This run uses the IHP SG13G2 PDK with a modified .lib file. The gates' delay, capacitance and power values were changed, so the results differ from those of the original IHP SG13G2. The other PDK files (.lef, .gds, wire RC) are unchanged.

<file path="src/rtl/tdo_shift_scheduler.sv">
// rtl/tdo_shift_scheduler.sv - round-robin arbitrated, MSB-first TDO serializer
// Grants one requester, latches its word and shifts it out on each shift_en cycle.
module tdo_shift_scheduler #(
   parameter int NUM_REQ = 2,
   parameter int WIDTH   = 32
) (
   input  logic                       clk,
   input  logic                       rst_n,
   input  logic [NUM_REQ-1:0]         req,
   input  logic [NUM_REQ*WIDTH-1:0]   data_in,
   input  logic                       shift_en,
   input  logic                       abort,
   output logic [NUM_REQ-1:0]         gnt,
   output logic                       busy,
   output logic                       tdo,
   output logic                       done,
   output logic [$clog2(WIDTH+1)-1:0] bits_left
);
   localparam int BW = $clog2(WIDTH+1);
   localparam int IW = $clog2(NUM_REQ);

   typedef enum logic [1:0] {S_IDLE, S_SHIFT, S_DONE} state_t;

   state_t             r_state;
   logic [NUM_REQ-1:0] r_gnt;
   logic               r_busy;
   logic               r_tdo;
   logic               r_done;
   logic [BW-1:0]      r_bits;
   logic [WIDTH-1:0]   r_shreg;
   logic [IW-1:0]      r_last;

   logic [IW-1:0]      w_sel;
   logic [IW-1:0]      w_idx;
   logic               w_any;

   // Search starts one past the last grant so the previous winner is considered last.
   always_comb begin
      w_sel = r_last;
      w_idx = '0;
      w_any = 1'b0;
      for (int k = 1; k <= NUM_REQ; k++) begin
         w_idx = IW'((int'(r_last) + k) % NUM_REQ);
         if (!w_any && req[w_idx]) begin
            w_any = 1'b1;
            w_sel = w_idx;
         end
      end
   end

   always_ff @(posedge clk or negedge rst_n) begin
      if (!rst_n) begin
         r_state <= S_IDLE;
         r_gnt   <= '0;
         r_busy  <= 1'b0;
         r_tdo   <= 1'b0;
         r_done  <= 1'b0;
         r_bits  <= '0;
         r_shreg <= '0;
         r_last  <= IW'(NUM_REQ - 1);
      end else begin
         r_gnt  <= '0;
         r_done <= 1'b0;
         case (r_state)
            S_IDLE: begin
               if (w_any) begin
                  r_shreg <= data_in[w_sel*WIDTH +: WIDTH];
                  r_gnt   <= NUM_REQ'(1) << w_sel;
                  r_last  <= w_sel;
                  r_busy  <= 1'b1;
                  r_bits  <= BW'(WIDTH);
                  r_state <= S_SHIFT;
               end
            end
            S_SHIFT: begin
               // abort wins over shift_en; tdo keeps the last bit already driven
               if (abort) begin
                  r_busy  <= 1'b0;
                  r_bits  <= '0;
                  r_state <= S_IDLE;
               end else if (shift_en) begin
                  r_tdo   <= r_shreg[WIDTH-1];
                  r_shreg <= {r_shreg[WIDTH-2:0], 1'b0};
                  r_bits  <= r_bits - BW'(1);
                  if (r_bits == BW'(1)) begin
                     r_done  <= 1'b1;
                     r_state <= S_DONE;
                  end
               end
            end
            S_DONE: begin
               r_busy  <= 1'b0;
               r_bits  <= '0;
               r_state <= S_IDLE;
            end
            default: r_state <= S_IDLE;
         endcase
      end
   end

   assign gnt       = r_gnt;
   assign busy      = r_busy;
   assign tdo       = r_tdo;
   assign done      = r_done;
   assign bits_left = r_bits;
endmodule

</file>
<file path="config.mk">
export PLATFORM = ihp-sg13g2
export DESIGN_NAME = tdo_shift_scheduler
export DESIGN_NICKNAME = d
export VERILOG_FILES = /design/src/rtl/tdo_shift_scheduler.sv
export SDC_FILE = /design/constraint.sdc
export NUM_CORES = 1
export LEC_CHECK = 0
export BUFFER_PORTS_ARGS = -buffer_cell sg13g2_buf_2
export CORE_ASPECT_RATIO = 0.7
export CORE_MARGIN = 22
export CORE_UTILIZATION = 49
export DETAILED_ROUTE_END_ITERATION = 10
export GPL_TIMING_DRIVEN = 0
export LIB_FILES = /design/modified/sg13g2_stdcell_typ_1p20V_25C.lib
export PLACE_DENSITY_LB_ADDON = 0.05
export SLEW_MARGIN = 10
export SYNTH_ARGS = -nofsm -noshare
export SYNTH_HDL_FRONTEND = slang
export SYNTH_SLANG_ARGS = --single-unit
</file>
<file path="constraint.sdc">
create_clock -name clk -period 1.2 [get_ports clk]
set_clock_uncertainty 0.2 [all_clocks]
set_input_delay 0.18 -clock clk [delete_from_list [all_inputs] [get_ports clk]]
set_output_delay 0.18 -clock clk [all_outputs]
set_load 0.02 [all_outputs]
</file>
<file path="ihp-sg13g2_excerpts/config.mk">
# Some lines of ihp-sg13g2/config.mk
# A value set with ?= is a default, which the design's own settings replace.
export DONT_USE_CELLS += \
sg13g2_lgcp_1 \
sg13g2_sighold \
sg13g2_slgcp_1 \
sg13g2_dfrbp_2
export IO_PLACER_V ?= Metal2
export IO_PLACER_H ?= Metal3
export MIN_ROUTING_LAYER    ?= Metal2
export MAX_ROUTING_LAYER    ?= Metal5
</file>
<file path="ihp-sg13g2_excerpts/tech.lef">
# Some lines of ihp-sg13g2/lef/sg13g2_tech.lef
LAYER Metal1
  TYPE ROUTING ;
  DIRECTION HORIZONTAL ;
  PITCH 0.42 ;
  WIDTH 0.16 ;
END Metal1
LAYER Metal2
  TYPE ROUTING ;
  DIRECTION VERTICAL ;
  PITCH 0.48 ;
  WIDTH 0.20 ;
END Metal2
LAYER Metal3
  TYPE ROUTING ;
  DIRECTION HORIZONTAL ;
  PITCH 0.42 ;
  WIDTH 0.20 ;
END Metal3
LAYER Metal4
  TYPE ROUTING ;
  DIRECTION VERTICAL ;
  PITCH 0.48 ;
  WIDTH 0.20 ;
END Metal4
LAYER Metal5
  TYPE ROUTING ;
  DIRECTION HORIZONTAL ;
  PITCH 0.42 ;
  WIDTH 0.20 ;
END Metal5
# Some lines of ihp-sg13g2/lef/sg13g2_stdcell.lef
SITE CoreSite
  CLASS CORE ;
  SIZE 0.48 BY 3.78 ;
END CoreSite
</file>
<file path="ihp-sg13g2_excerpts/setRC.tcl">
# Some lines of ihp-sg13g2/setRC.tcl
# kohm/um and pF/um, for estimates until the routed wires are extracted.
set_layer_rc -layer Metal2 -resistance 2.53519E-03 -capacitance 1.69121E-04
set_layer_rc -layer Metal3 -resistance 1.54329E-03 -capacitance 1.82832E-04
set_layer_rc -layer Metal4 -resistance 6.31424E-04 -capacitance 1.66454E-04
set_layer_rc -layer Metal5 -resistance 6.84051E-04 -capacitance 8.57431E-05
set_wire_rc -signal -resistance 2.07259E-03 -capacitance 1.73072E-04
set_wire_rc -clock -resistance 2.48603E-03 -capacitance 1.44812E-04
</file>
<file path="ihp-sg13g2_excerpts/modified/cells.lib">
/* modified .lib: these are not the original PDK's values */
/* Excerpt of the modified library that the flow read. Cells: for some kinds of gate, the type with
   the most instances after synthesis (run 1). It also covers part of the worst setup path after
   synthesis (run 1). Delay tables are given for some arcs of that path, cut to the rows and columns
   near its slews and loads. Further tables are examples, with their first few index points only.
   Everything else is left out. */
/* /design/modified/sg13g2_stdcell_typ_1p20V_25C.lib (modified) */
library (sg13g2_stdcell_typ_1p20V_25C) {
  delay_model : table_lookup;
  capacitive_load_unit (1,pf);
  leakage_power_unit : "1pW";
  time_unit : "1ns";
  voltage_unit : "1V";
  input_threshold_pct_fall : 50;
  input_threshold_pct_rise : 50;
  nom_voltage : 1.2;
  output_threshold_pct_fall : 50;
  output_threshold_pct_rise : 50;
  slew_lower_threshold_pct_fall : 20;
  slew_lower_threshold_pct_rise : 20;
  slew_upper_threshold_pct_fall : 80;
  slew_upper_threshold_pct_rise : 80;
  power_lut_template (POWER_7x7ds1) {
    variable_1 : input_transition_time;
    variable_2 : total_output_net_capacitance;
  }
  lu_table_template (TIMING_DELAY_7x7ds1) {
    variable_1 : input_net_transition;
    variable_2 : total_output_net_capacitance;
  }
  power_lut_template (passive_POWER_7x1ds1) {
    variable_1 : input_transition_time;
  }
  cell (sg13g2_a221oi_1) {
    area : 14.5152;
    cell_leakage_power : 209.948;
    pin (Y) {
      direction : "output";
      function : "!((A1*A2)+(B1*B2)+C1)";
      timing () {
        related_pin : "A1";
        timing_sense : negative_unate;
        timing_type : combinational;
        cell_rise (TIMING_DELAY_7x7ds1) {
          index_1 ("0.0186, 0.0966, 0.174");
          index_2 ("0.001, 0.0234, 0.039");
          values ( \
            "0.109994, 0.316571, 0.458269", \
            "0.139191, 0.347934, 0.489984", \
            "0.159455, 0.371576, 0.513928" \
          );
        }
      }
    }
    pin (A1) {
      direction : "input";
      capacitance : 0.00278856;
    }
    pin (A2) {
      direction : "input";
      capacitance : 0.00282232;
    }
    pin (B1) {
      direction : "input";
      capacitance : 0.00274906;
    }
    pin (B2) {
      direction : "input";
      capacitance : 0.00283935;
    }
    pin (C1) {
      direction : "input";
      capacitance : 0.00268455;
    }
  }
  cell (sg13g2_and2_1) {
    area : 9.072;
    cell_leakage_power : 111.464;
    pin (X) {
      direction : "output";
      function : "(A*B)";
      timing () {
        related_pin : "A";
        timing_sense : positive_unate;
        timing_type : combinational;
        cell_rise (TIMING_DELAY_7x7ds1) {
          index_1 ("0.0186, 0.0966, 0.174");
          index_2 ("0.001, 0.0234, 0.039");
          values ( \
            "0.0503861, 0.102662, 0.135877", \
            "0.0748503, 0.127866, 0.161023", \
            "0.0909044, 0.144548, 0.177876" \
          );
        }
      }
    }
    pin (A) {
      direction : "input";
      capacitance : 0.00183064;
    }
    pin (B) {
      direction : "input";
      capacitance : 0.00182601;
    }
  }
  cell (sg13g2_buf_2) {
    area : 9.072;
    cell_leakage_power : 214.223;
    pin (X) {
      direction : "output";
      function : "A";
      timing () {
        related_pin : "A";
        timing_sense : positive_unate;
        timing_type : combinational;
        cell_rise (TIMING_DELAY_7x7ds1) {
          index_1 ("0.0186, 0.0966, 0.174");
          index_2 ("0.001, 0.0468");
          values ( \
            "0.0476581, 0.107272", \
            "0.0794821, 0.140015", \
            "0.100073, 0.161865" \
          );
        }
      }
    }
    pin (A) {
      direction : "input";
      capacitance : 0.00188587;
    }
  }
  cell (sg13g2_dfrbpq_1) {
    area : 48.9888;
    cell_leakage_power : 612.619;
    pin (Q) {
      direction : "output";
      function : "IQ";
      timing () {
        related_pin : "CLK";
        timing_sense : non_unate;
        timing_type : rising_edge;
        cell_fall (TIMING_DELAY_7x7ds1) {
          index_1 ("0.0186, 0.0966, 0.174");
          index_2 ("0.0234, 0.039, 0.0648");
          values ( \
            "0.276036, 0.321725, 0.397134", \
            "0.325846, 0.371716, 0.447085", \
            "0.359181, 0.405001, 0.480347" \
          );
        }
      }
    }
    pin (CLK) {
      direction : "input";
      capacitance : 0.00218805;
      internal_power () {
        rise_power (passive_POWER_7x1ds1) {
          index_1 ("0.0186, 0.0966, 0.174");
          values ( \
            "0.00872697, 0.0084218, 0.00844265" \
          );
        }
      }
    }
    pin (D) {
      direction : "input";
      capacitance : 0.0011215;
    }
    pin (RESET_B) {
      direction : "input";
      capacitance : 0.00401846;
    }
    ff (IQ,IQN) {
      clear : "RESET_B'";
      clocked_on : "CLK";
      next_state : "D";
    }
  }
  cell (sg13g2_inv_1) {
    area : 5.4432;
    cell_leakage_power : 93.8748;
    pin (Y) {
      direction : "output";
      function : "!(A)";
      timing () {
        related_pin : "A";
        timing_sense : negative_unate;
        timing_type : combinational;
        cell_rise (TIMING_DELAY_7x7ds1) {
          index_1 ("0.0186, 0.0966, 0.174");
          index_2 ("0.001, 0.0234");
          values ( \
            "0.0242663, 0.100178", \
            "0.0470034, 0.150307", \
            "0.058362, 0.190015" \
          );
        }
      }
      internal_power () {
        related_pin : "A";
        rise_power (POWER_7x7ds1) {
          index_1 ("0.0186, 0.0966, 0.174");
          index_2 ("0.001, 0.0234, 0.039");
          values ( \
            "0.000835104, 0.00107389, 0.00107061", \
            "0.000834856, 0.000940968, 0.00098313", \
            "0.00093577, 0.000910333, 0.000935803" \
          );
        }
      }
    }
    pin (A) {
      direction : "input";
      capacitance : 0.00301082;
    }
  }
  cell (sg13g2_mux2_1) {
    area : 18.144;
    cell_leakage_power : 290.68;
    pin (X) {
      direction : "output";
      function : "(!S*A0)+(S*A1)";
      timing () {
        related_pin : "A0";
        timing_sense : positive_unate;
        timing_type : combinational;
        cell_rise (TIMING_DELAY_7x7ds1) {
          index_1 ("0.0186, 0.0966");
          index_2 ("0.001, 0.0234");
          values ( \
            "0.074652, 0.141382", \
            "0.108209, 0.175254" \
          );
        }
      }
      internal_power () {
        related_pin : "S";
        rise_power (POWER_7x7ds1) {
          index_1 ("0.0186, 0.0966");
          index_2 ("0.001, 0.0234");
          values ( \
            "0.00753372, 0.00784962", \
            "0.00745791, 0.00775779" \
          );
        }
      }
    }
    pin (A0) {
      direction : "input";
      capacitance : 0.00230786;
    }
    pin (A1) {
      direction : "input";
      capacitance : 0.00239423;
    }
    pin (S) {
      direction : "input";
      capacitance : 0.00419176;
    }
  }
  cell (sg13g2_nand2_1) {
    area : 7.2576;
    cell_leakage_power : 62.5591;
    pin (Y) {
      direction : "output";
      function : "!(A*B)";
      timing () {
        related_pin : "A";
        timing_sense : negative_unate;
        timing_type : combinational;
        cell_rise (TIMING_DELAY_7x7ds1) {
          index_1 ("0.0186, 0.0966, 0.174");
          index_2 ("0.001, 0.0234");
          values ( \
            "0.0170385, 0.0651452", \
            "0.0327792, 0.0971347", \
            "0.0406345, 0.122481" \
          );
        }
      }
    }
    pin (A) {
      direction : "input";
      capacitance : 0.00271277;
    }
    pin (B) {
      direction : "input";
      capacitance : 0.00279943;
    }
  }
  cell (sg13g2_nor3_1) {
    area : 9.072;
    cell_leakage_power : 125.511;
    pin (Y) {
      direction : "output";
      function : "!(A+B+C)";
      timing () {
        related_pin : "B";
        timing_sense : negative_unate;
        timing_type : combinational;
        cell_fall (TIMING_DELAY_7x7ds1) {
          index_1 ("0.0186, 0.0966, 0.174, 0.3294");
          index_2 ("0.001, 0.0234, 0.039");
          values ( \
            "0.0333794, 0.0937091, 0.134392", \
            "0.067747, 0.150566, 0.194251", \
            "0.0870909, 0.19362, 0.244786", \
            "0.112819, 0.258468, 0.323773" \
          );
        }
      }
    }
    pin (A) {
      direction : "input";
      capacitance : 0.00216791;
    }
    pin (B) {
      direction : "input";
      capacitance : 0.00217603;
    }
    pin (C) {
      direction : "input";
      capacitance : 0.00208711;
    }
  }
  cell (sg13g2_nor4_2) {
    area : 21.7728;
    pin (Y) {
      direction : "output";
      function : "!(A+B+C+D)";
      timing () {
        related_pin : "C";
        timing_sense : negative_unate;
        timing_type : combinational;
        cell_rise (TIMING_DELAY_7x7ds1) {
          index_1 ("0.0186, 0.0966, 0.174");
          index_2 ("0.001, 0.0468");
          values ( \
            "0.111617, 0.447137", \
            "0.140501, 0.479007", \
            "0.159918, 0.508639" \
          );
        }
      }
    }
    pin (A) {
      direction : "input";
      capacitance : 0.00414639;
    }
    pin (B) {
      direction : "input";
      capacitance : 0.00411636;
    }
    pin (C) {
      direction : "input";
      capacitance : 0.00408388;
    }
    pin (D) {
      direction : "input";
      capacitance : 0.00398446;
    }
  }
  cell (sg13g2_o21ai_1) {
    area : 9.072;
    cell_leakage_power : 174.763;
    pin (Y) {
      direction : "output";
      function : "!((A1+A2)*B1)";
      timing () {
        related_pin : "A1";
        timing_sense : negative_unate;
        timing_type : combinational;
        cell_rise (TIMING_DELAY_7x7ds1) {
          index_1 ("0.0186, 0.0966");
          index_2 ("0.001, 0.0234, 0.039");
          values ( \
            "0.0828835, 0.277297, 0.41042", \
            "0.118232, 0.31748, 0.450953" \
          );
        }
      }
    }
    pin (A1) {
      direction : "input";
      capacitance : 0.00293325;
    }
    pin (A2) {
      direction : "input";
      capacitance : 0.00290632;
    }
    pin (B1) {
      direction : "input";
      capacitance : 0.00279238;
    }
  }
  cell (sg13g2_or2_1) {
    area : 9.072;
    cell_leakage_power : 109.15;
    pin (X) {
      direction : "output";
      function : "(A+B)";
      timing () {
        related_pin : "B";
        timing_sense : positive_unate;
        timing_type : combinational;
        cell_fall (TIMING_DELAY_7x7ds1) {
          index_1 ("0.0186, 0.0966, 0.174");
          index_2 ("0.001, 0.0234");
          values ( \
            "0.0954781, 0.167382", \
            "0.130954, 0.203819", \
            "0.156116, 0.230662" \
          );
        }
      }
    }
    pin (A) {
      direction : "input";
      capacitance : 0.00232062;
    }
    pin (B) {
      direction : "input";
      capacitance : 0.00215929;
    }
  }
  cell (sg13g2_or3_1) {
    area : 12.7008;
    pin (X) {
      direction : "output";
      function : "(A+B+C)";
      timing () {
        related_pin : "A";
        timing_sense : positive_unate;
        timing_type : combinational;
        cell_fall (TIMING_DELAY_7x7ds1) {
          index_1 ("0.0966, 0.174");
          index_2 ("0.001, 0.0234, 0.039");
          values ( \
            "0.17757, 0.26093, 0.303365", \
            "0.198498, 0.283171, 0.32565" \
          );
        }
      }
    }
    pin (A) {
      direction : "input";
      capacitance : 0.00243858;
    }
    pin (B) {
      direction : "input";
      capacitance : 0.00237597;
    }
    pin (C) {
      direction : "input";
      capacitance : 0.0022589;
    }
  }
}
</file>
Results with the modified .lib:
# == Cells and area after synthesis (run 1), for the excerpt's cell types ==
# synth_cells_by_type
cell,n,total_area_um2
inv_1,100,544.3
dfrbpq_1,46,2253.5
mux2_1,34,616.9
nor3_1,34,308.4
a221oi_1,32,464.5
nand2_1,10,72.6
buf_2,9,81.6
o21ai_1,8,72.6
and2_1,7,63.5
or2_1,3,27.2
nor4_2,2,43.5
or3_1,1,12.7
types not in the excerpt (14),42,442.6
all cells,328,5004.0

# == Slew, load and delay along the worst setup path after synthesis (run 1) ==
# No wires, ideal clock.
# synth_path_start
path_kind,reg-to-reg
launch_clk_at_ns,0.0000
# synth_path_arcs
cell,arc,edge_in_out,in_slew_ns,output_load_pF,cell_delay_ns
dfrbpq_1,CLK -> Q,rise -> fall,0.0000,0.0353,0.2989
or3_1,A -> X,fall -> fall,0.1505,0.0082,0.2194
nor4_2,C -> Y,fall -> rise,0.0566,0.0058,0.1613
nor3_1,B -> Y,rise -> fall,0.1423,0.0021,0.0840
or2_1,B -> X,fall -> fall,0.0522,0.0011,0.1112
# synth_path_end
t_arrival_ns,0.8747
t_required_ns,0.8418
slack_ns,-0.0329

Results with the modified .lib:
==> results.sh, run 1 <==
export IMPL_synth_main_ff_cell="dfrbpq_1"
export IMPL_pin_count=81
export IMPL_max_slew_margin=0.926
export IMPL_syn_nets=398
export IMPL_cts_buffers=9
export IMPL_wl_metal3_um=5280
export IMPL_synthTopCellsByArea="dfrbpq_1 (45%), mux2_1 (12%), inv_1 (11%)"
export IMPL_whs_endpoint="done"
export IMPL_rr_startpoint="r_state[1]"
export IMPL_stdcell_count=487
export IMPL_die_area_mm2=0.0212
export IMPL_grt_pass1_wl_um=17000
export IMPL_syn_to_final_growth_pct=45.0
export IMPL_outcome="finished with violations"
export IMPL_start_util=0.499
export IMPL_leakage_uw=0.315
export IMPL_worstSetupStartpointType="flip-flop"
export IMPL_hold_depth=3
export IMPL_antennaDiodeCount=0
export IMPL_r2r_end="r_shreg[2]"
export IMPL_synth_comb_area_leader="buffers and inverters"
export IMPL_coreArea_mm2=0.0100
export IMPL_syn_cell_area_mm2=0.00500
export IMPL_path_class="flip-flop to flip-flop"
export IMPL_hp_class="input port to flip-flop"
export IMPL_synthTopCellsByCount="inv_1 (100), dfrbpq_1 (46), mux2_1 (34), nor3_1 (34), a221oi_1 (32)"
export IMPL_fanout_violations=0
export IMPL_final_setup_tns_ns=-2.68
export IMPL_rrSetupSlack_ns=-0.14
export IMPL_antenna_left=0
export IMPL_cts_root_buf="buf_4"
export IMPL_fillers=439
export IMPL_drc=0
export IMPL_r2r_cells=7
export IMPL_syn_inst=328
export IMPL_worstPathRequired_ns=0.98
export IMPL_die_h_um=129
export IMPL_hold_violations=0
export IMPL_multi_input_area_mm2=0.00224
export IMPL_slew_viol_final=0
export IMPL_port_buffers=80
export IMPL_place_inst=434
export IMPL_critPathArrivalTime_ns=1.12
export IMPL_crit_fanout=8
export IMPL_via_per_inst=5.51
export IMPL_regArea_mm2=0.00227
export IMPL_yosys_area_share_simple=0.150
export IMPL_grt_pass1_vias=2789
export IMPL_clock_path_buffers=2
export IMPL_antenna_found_initial=0
export IMPL_via_count=2683
export IMPL_synth_top_area_frac=0.450
export IMPL_dr_pass1_iters=4
export IMPL_holdWs_ns=0.0373
export IMPL_metal2_length_um=6280
export IMPL_globalplace_congestion=0.536
export IMPL_failed_checks="negative setup slack"
export IMPL_drive_gt1_frac=0.388
export IMPL_taps=0
export IMPL_maxCapViolations=0
export IMPL_clock_fmax_mhz=746
export IMPL_clock_latency_ns=0.18
export IMPL_ys_seq_area_frac=0.450
export IMPL_synth_xor_area_share=0
export IMPL_rsz0062_at_grt="true"
export IMPL_post_route_period_util=1.12
export IMPL_critPathLaunch="r_state[1]"
export IMPL_muxShareOfSynthArea=0.123
export IMPL_cellPowerDensity_mw_per_mm2=813
export IMPL_grt_overflow=0
export IMPL_grt_usage=0.0707
export IMPL_grt_max_degree=9
export IMPL_synth_compound_area_frac=0.122
export IMPL_worst_pin_slew_ns=0.187
export IMPL_yosysTopAreaCell="dfrbpq_1"
export IMPL_wl_um=11800
export IMPL_setup_violations=33
export IMPL_hp_start="abort"
export IMPL_yosysMostFrequentCell="inv_1"
export IMPL_route_metal4_wl_um=205
export IMPL_ys_types=26
export IMPL_cts_sinks=46
export IMPL_cts_tree="done"
export IMPL_ir_drop_mv=10.8
export IMPL_htree_levels=3
export IMPL_ys_warn_count=1
export IMPL_fin_ws_ns=-0.141
export IMPL_synth_seq_cells=46
export IMPL_nNetsFinal=557
export IMPL_fp_row_count=22
export IMPL_drt_initial_drc_count=108
export IMPL_crit_path_end_kind="flip-flop"
export IMPL_fp_dieW_um=165
export IMPL_cts_clk_slew_worst_paths_ns=0.04
export IMPL_final_core_util=0.724
export IMPL_dp_hpwl_um=8450
export IMPL_wl_per_cell_um=24.2
export IMPL_synth_area_per_cell_um2=15.3
export IMPL_period_needed_ns=1.34
[placed cells by master (no fill, tap or decap), types with 4 or more instances in the layout]
master / netlist / final
nor2_2: 3 / 5
buf_8: 0 / 9
nor3_2: 0 / 30
nand2_1: 10 / 9
a22oi_1: 4 / 4
o21ai_1: 8 / 8
nand3_1: 6 / 6
buf_16: 0 / 12
nor3_1: 34 / 4
buf_4: 8 / 14
buf_2: 9 / 102
mux2_1: 34 / 34
inv_1: 100 / 100
and2_1: 7 / 6
a221oi_1: 32 / 32
dfrbpq_2: 0 / 7
buf_1: 4 / 42
dfrbpq_1: 46 / 39
[area by class of cell]
type / count / area share
repair buffers: 150 / 0.228
clock buffers: 11 / 0.0205
multi-input cells: 161 / 0.309
inverters: 100 / 0.0750
flip-flops and latches: 46 / 0.312
plain buffers: 19 / 0.0560
[state kept, by name, indices dropped and copies added, names as in the netlist]
signal	flops
bits_left	6
gnt	2
r_shreg	32
r_state	2
r_last	1
busy	1
done	1
tdo	1
[power by group]
group | internal, uW | total, uW | switching [uW]
combinational | 1500 | 2730 | 1230
clock | 243 | 533 | 290
sequential | 2380 | 2640 | 251
total | 4130 | 5900 | 1770
[critical path, stage by stage (launching register included)]
cell,delay [ns]
dfrbpq_2,0.26
buf_1,0.07
nor2_2,0.10
a22oi_1,0.12
buf_8,0.11
buf_16,0.07
buf_16,0.06
a221oi_1,0.17
[cells by family (layout without fill, tap and decap cells)]
| group | after synthesis | count (layout) |
|---|---|---|
| AOI/OAI and AO/OA | 47 | 47 |
| buffers and inverters | 121 | 280 |
| DFF | 46 | 46 |
| muxes | 34 | 34 |
| and+or+nand+nor | 80 | 80 |
[how the worst max path moves through the flow]
stage	endpoint	slack (ns)	depth (start not counted)
6_report	r_shreg[2]	-0.14	7
5_1_grt	r_shreg[2]	-0.18	7
4_1_cts	r_shreg[6]	-0.11	9
3_5_place_dp	r_shreg[2]	-0.41	10
3_3_place_gp	r_shreg[30]	-0.13	6
2_1_floorplan	r_state[0]	0.01	4
[routing by layer]
layer,GRT usage,vias to the layer above,share of wire
Metal5,0,-,0
Metal2,0.166,1203,0.53
Metal3,0.122,37,0.45
Metal1,-,1443,-
Metal4,0,0,0.017
[metrics by stage]
step / worst slack [ns] / instance area [um^2] / power, uW
after CTS: -0.108 / 6750 / 5470
after detailed placement: -0.407 / 5920 / 4380
after global placement: -0.128 / 5740 / 4240
final: -0.141 / 7260 / 5900
after global routing: -0.176 / 7260 / 6250
after floorplan: 0.0146 / 5010 / 3760
[what timing repair did]
action / 4_1_cts / 5_1_grt
setup buffers: 22 / 25
endpoints found under the setup margin: 41 / 44
hold endpoints to repair: 1 / 0
hold buffers: 1 / 0
gates resized for setup: 74 / 47
pin swaps: 27 / 22
(Power assumes the default switching activity.)
==> run 2, diff against run 1 <==
--- a/config.mk
+++ b/config.mk
@@ -13,6 +13,7 @@
 export GPL_TIMING_DRIVEN = 0
 export LIB_FILES = /design/modified/sg13g2_stdcell_typ_1p20V_25C.lib
 export PLACE_DENSITY_LB_ADDON = 0.05
+export RECOVER_POWER = 50
 export SLEW_MARGIN = 10
 export SYNTH_ARGS = -nofsm -noshare
 export SYNTH_HDL_FRONTEND = slang
Results with the modified .lib:
==> run 2 against run 1 <==
  * The run still ends with negative setup slack unresolved
  * Maximum frequency rose by 0.54%
  * Utilization fell by 0.20 points
  * First-iteration DRC count is 0.93% lower
  * Clock power about the same
  * Critical path type unchanged
  * Die area did not move
  * Wire length shrank 0.22%
  * Worst hold slack got worse by 0.0028 ns
  * Final area down 0.28%
  * Sequential power barely moved
  * Critical path depth unchanged
  * Power shrank 0.31%
  * Largest cell class unchanged
  * Sequential cell count unchanged
  * Highest routed layer unchanged
==> results.sh, run 2 (synthesized netlist as in run 1, its figures left out) <==
export IMPL_outcome="finished with violations"
export IMPL_failed_checks="negative setup slack"
export IMPL_slew_viol_final=0
export IMPL_syn_to_final_growth_pct=44.6
export IMPL_htree_levels=3
export IMPL_cts_buffers=9
export IMPL_worstSetupStartpointType="flip-flop"
export IMPL_clock_path_buffers=2
export IMPL_cts_sinks=46
export IMPL_regMostFlops="r_shreg"
export IMPL_period_needed_ns=1.33
export IMPL_r2r_cells=7
export IMPL_worstPathRequired_ns=0.98
export IMPL_antenna_left=0
export IMPL_final_setup_tns_ns=-2.41
export IMPL_fin_ws_ns=-0.134
export IMPL_setup_violations=33
export IMPL_final_core_util=0.722
export IMPL_grt_pass1_wl_um=17000
export IMPL_crit_path_frequent_cell="buf_16"
export IMPL_rr_startpoint="r_state[1]"
export IMPL_wl_um=11700
export IMPL_wl_per_cell_um=24.1
export IMPL_crit_path_end_kind="flip-flop"
export IMPL_crit_fanout=8
export IMPL_nNetsFinal=557
export IMPL_die_area_mm2=0.0212
export IMPL_cts_tree="done"
export IMPL_hold_violations=0
export IMPL_port_buffers=80
export IMPL_critPathArrivalTime_ns=1.11
export IMPL_drt_initial_drc_count=107
export IMPL_via_per_inst=5.52
export IMPL_clock_latency_ns=0.18
export IMPL_coreArea_mm2=0.0100
export IMPL_layout_commonest_cell="inv_1"
export IMPL_drive_gt1_frac=0.366
export IMPL_max_stage_delay_ns=0.25
export IMPL_antenna_found_initial=0
export IMPL_post_place_ws_ns=-0.407
export IMPL_dr_pass1_iters=5
export IMPL_start_util=0.499
export IMPL_grt_usage=0.0707
export IMPL_leakage_uw=0.314
export IMPL_holdWs_ns=0.0345
export IMPL_path_class="flip-flop to flip-flop"
export IMPL_die_h_um=129
export IMPL_taps=0
export IMPL_critical_path_slowest_cell="dfrbpq_2"
export IMPL_grt_max_degree=9
export IMPL_hp_class="input port to flip-flop"
export IMPL_fp_dieW_um=165
export IMPL_cts_root_buf="buf_4"
export IMPL_cellPowerDensity_mw_per_mm2=813
export IMPL_r2r_end="r_shreg[2]"
export IMPL_antennaDiodeCount=0
export IMPL_clock_fmax_mhz=750
export IMPL_drc=0
export IMPL_grt_overflow=0
export IMPL_cts_clk_slew_worst_paths_ns=0.04
export IMPL_max_slew_margin=0.926
export IMPL_ir_drop_mv=10.8
export IMPL_whs_endpoint="done"
export IMPL_via_count=2690
export IMPL_rsz0062_at_grt="true"
export IMPL_globalplace_congestion=0.536
export IMPL_grt_pass1_vias=2789
export IMPL_dp_hpwl_um=8450
export IMPL_fanout_violations=0
export IMPL_largest_reg_flops=32
export IMPL_hp_start="abort"
export IMPL_final_cell_mix="inv_1 (100), buf_2 (94), buf_1 (50)"
export IMPL_hold_depth=3
export IMPL_rrSetupSlack_ns=-0.13
export IMPL_fp_row_count=22
export IMPL_worst_pin_slew_ns=0.185
export IMPL_pin_count=81
export IMPL_maxCapViolations=0
export IMPL_post_route_period_util=1.11
export IMPL_crit_chain="buf_1, nor2_2, a22oi_1, buf_8, buf_16, buf_16, a221oi_1"
run 2: cell types whose count changed in the layout (fill, tap and decap cells not counted):
cell      change
buf_2         -8
dfrbpq_2      -3
buf_1         +8
dfrbpq_1      +3
run 2: per-stage QoR:
stage          area (um^2)  total power (uW)  cells
3_3_place_gp          5740              4240    408
5_1_grt               7240              6230    487
6_report              7240              5880    487
3_5_place_dp          5920              4380    434
4_1_cts               6750              5470    466
2_1_floorplan         5010              3760    328
run 2: layout make-up:
type	count	area [um^2]
clock buffer	11	149
inverter	100	544
fill	447	2780
multi-input combinational	161	2240
timing repair buffer	150	1640
sequential	46	2260
buffer	19	406
run 2: power by group:
| group | switching, uW | internal [uW] |
|---|---|---|
| sequential | 251 | 2380 |
| clock | 287 | 243 |
| combinational | 1230 | 1490 |
run 2: metal layers:
layer	routed length, um	GRT usage	part of all wire	vias up
Metal5	0	0	0	-
Metal4	188	0	0.016	0
Metal3	5310	0.122	0.45	46
Metal2	6250	0.166	0.53	1202
Metal1	-	-	-	1442
run 2: worst max-delay path by stage:
stage,start,end,cells after the start
global placement,req[0],r_shreg[30],6
global route,r_state[1],r_shreg[2],7
floorplan,bits_left[2],r_state[0],4
finish,r_state[1],r_shreg[2],7
detailed placement,r_state[1],r_shreg[2],10
CTS,r_state[1],r_shreg[6],9
run 2: timing repair:
action                                  CTS  global route
gates resized for setup                  74            47
hold endpoints to repair                  1             0
pin swaps                                27            22
hold buffers                              1             0
setup buffers                            22            25
endpoints found under the setup margin   41            44
run 2: worst max-delay path: cells and delay by family, from the launching register on:
family,cells,cell delay [ns]
flops,1,0.25
simple gates,1,0.09
compound gates,2,0.28
buf+inv,4,0.31
==> run 3, diff against run 2 <==
--- a/config.mk
+++ b/config.mk
@@ -10,7 +10,6 @@
 export CORE_MARGIN = 22
 export CORE_UTILIZATION = 49
 export DETAILED_ROUTE_END_ITERATION = 10
-export GPL_TIMING_DRIVEN = 0
 export LIB_FILES = /design/modified/sg13g2_stdcell_typ_1p20V_25C.lib
 export PLACE_DENSITY_LB_ADDON = 0.05
 export RECOVER_POWER = 50
Results with the modified .lib:
==> run 3 against run 2 <==
  * Combinational power shrank 25%
  * Highest routed layer unchanged
  * Via count decreased by 4.8%
  * Worst hold slack better by 0.029 ns
  * Sequential power fell by 2%
  * Register-to-register slack gained 0.08 ns
  * Non-clock buffer count down 10
  * Critical path type unchanged
  * Maximum frequency up 6.3%
  * The flow still finishes with violations (negative setup slack)
  * First-iteration DRC count down 4.7%
  * Count of clock-buffer cells in the layout did not move
==> results.sh, run 3 (synthesized netlist as in run 1, its figures left out) <==
export IMPL_critPathArrivalTime_ns=1.05
export IMPL_drc=0
export IMPL_wl_per_cell_um=22.1
export IMPL_route_metal4_wl_um=71
export IMPL_failed_checks="negative setup slack"
export IMPL_grt_pass1_vias=2693
export IMPL_hold_violations=0
export IMPL_cts_root_buf="buf_4"
export IMPL_critical_path_slowest_cell="dfrbpq_2"
export IMPL_whs_endpoint="r_shreg[25]"
export IMPL_grt_pass1_wl_um=16400
export IMPL_antennaDiodeCount=0
export IMPL_port_buffers=80
export IMPL_r2r_end="r_shreg[25]"
export IMPL_crit_path_end_kind="flip-flop"
export IMPL_htree_levels=3
export IMPL_cts_buffers=9
export IMPL_holdWs_ns=0.0636
export IMPL_drive_gt1_frac=0.296
export IMPL_antenna_left=0
export IMPL_start_util=0.499
export IMPL_cp_top_family="compound AO/OA/AOI/OAI gates"
export IMPL_final_cell_mix="inv_1 (100), buf_2 (98), buf_1 (52)"
export IMPL_critPathBufInv=3
export IMPL_hp_start="data_in[57]"
export IMPL_wl_um=10600
export IMPL_post_route_period_util=1.05
export IMPL_crit_chain="o21ai_1, buf_2, buf_8, buf_2, mux2_1, a221oi_1"
export IMPL_via_per_inst=5.37
export IMPL_fin_ws_ns=-0.0549
export IMPL_holdBufCountCts=0
export IMPL_pin_count=81
export IMPL_cellPowerDensity_mw_per_mm2=792
export IMPL_max_stage_delay_ns=0.24
export IMPL_die_area_mm2=0.0212
export IMPL_rrSetupSlack_ns=-0.05
export IMPL_syn_to_final_growth_pct=29.8
export IMPL_cts_tree="done"
export IMPL_path_class="flip-flop to flip-flop"
export IMPL_fanout_violations=0
export IMPL_outcome="finished with violations"
export IMPL_worstPathRequired_ns=1.00
export IMPL_slew_viol_final=0
export IMPL_die_h_um=129
export IMPL_place_inst=452
export IMPL_period_needed_ns=1.25
export IMPL_via_count=2560
export IMPL_grt_overflow=0
export IMPL_grt_max_degree=9
export IMPL_crit_path_frequent_cell="buf_2"
export IMPL_metal2_length_um=5530
export IMPL_dp_hpwl_um=8410
export IMPL_setup_violations=32
export IMPL_regMostFlops="r_shreg"
export IMPL_ir_drop_mv=12.1
export IMPL_cts_clk_slew_worst_paths_ns=0.03
export IMPL_fp_dieW_um=165
export IMPL_crit_fanout=8
export IMPL_fillers=554
export IMPL_wl_metal3_um=4950
export IMPL_power_total_uw=5140
export IMPL_drt_initial_drc_count=102
export IMPL_dr_pass1_iters=4
export IMPL_coreArea_mm2=0.0100
export IMPL_cts_sinks=46
export IMPL_clock_path_buffers=2
export IMPL_hold_depth=4
export IMPL_rsz0062_at_grt="true"
export IMPL_stdcell_count=477
export IMPL_antenna_found_initial=0
export IMPL_globalplace_congestion=0.534
export IMPL_leakage_uw=0.340
export IMPL_nNetsFinal=547
export IMPL_r2r_cells=6
export IMPL_clock_latency_ns=0.18
export IMPL_clock_fmax_mhz=797
export IMPL_maxCapViolations=0
export IMPL_worst_pin_slew_ns=0.186
export IMPL_hp_class="input port to flip-flop"
export IMPL_fp_row_count=22
export IMPL_largest_reg_flops=32
export IMPL_grt_usage=0.0680
export IMPL_layout_commonest_cell="inv_1"
export IMPL_max_slew_margin=0.926
export IMPL_rr_startpoint="r_last"
export IMPL_taps=0
export IMPL_worstSetupStartpointType="flip-flop"
==> run 3: cell types whose count changed in the layout (fill, tap and decap cells not counted), sizes merged <==
cell / change
buf: -9
dlygate4sd3: -1
==> run 3: routing by layer <==
metal	GRT usage	share of wire	up-vias
Metal2	0.162	0.52	1124
Metal1	-	-	1421
Metal3	0.116	0.47	15
Metal4	0	0.0067	0
Metal5	0	0	-
==> run 3: worst max-delay path by stage <==
stage	from	to	slack [ns]	depth (start not counted)
after floorplan	bits_left[2]	r_state[0]	0.01	4
after global placement	req[0]	r_shreg[27]	-0.1	6
after detailed placement	req[0]	r_shreg[29]	-0.16	6
after CTS	r_last	r_shreg[28]	-0.07	5
after global routing	r_last	r_shreg[27]	-0.16	5
final	r_last	r_shreg[25]	-0.05	6
==> run 3: area by class of cell <==
class | count | area (um^2) | share of cell area
multi-input cells | 161 | 2050 | 0.315
repair buffers | 159 | 1490 | 0.229
flip-flops and latches | 46 | 2260 | 0.349
inverters | 100 | 544 | 0.0838
clock buffers | 11 | 149 | 0.0229
==> run 3: timing repair <==
action	in CTS	in global routing
endpoints found under the setup margin	32	40
gates resized for setup	18	23
setup buffers	10	7
gates cloned	0	0
pin swaps	7	14
==> run 3: per-stage QoR <==
stage	TNS (ns)	setup WS, ns	utilization	instance area (um^2)
finish	-0.854	-0.0549	0.648	6500
global route	-3.87	-0.156	0.648	6500
CTS	-1.40	-0.0658	0.631	6320
detailed placement	-2.61	-0.155	0.600	6010
global placement	-1.64	-0.0968	0.600	6010
floorplan	0	0.0146	-	5010
==> run 3: worst register-to-register path: cells and delay by family (launching register included) <==
kind,cells,stage delay (ns)
AO/OA/AOI/OAI,2,0.25
buffers and inverters,3,0.25
flip-flops,1,0.24
multiplexers,1,0.14
==> run 3: power breakdown <==
part	total, uW	switching, uW	internal (uW)
Combinational	2030	1020	1010
Clock	524	281	242
Sequential	2590	205	2380
Total	5140	1510	3640
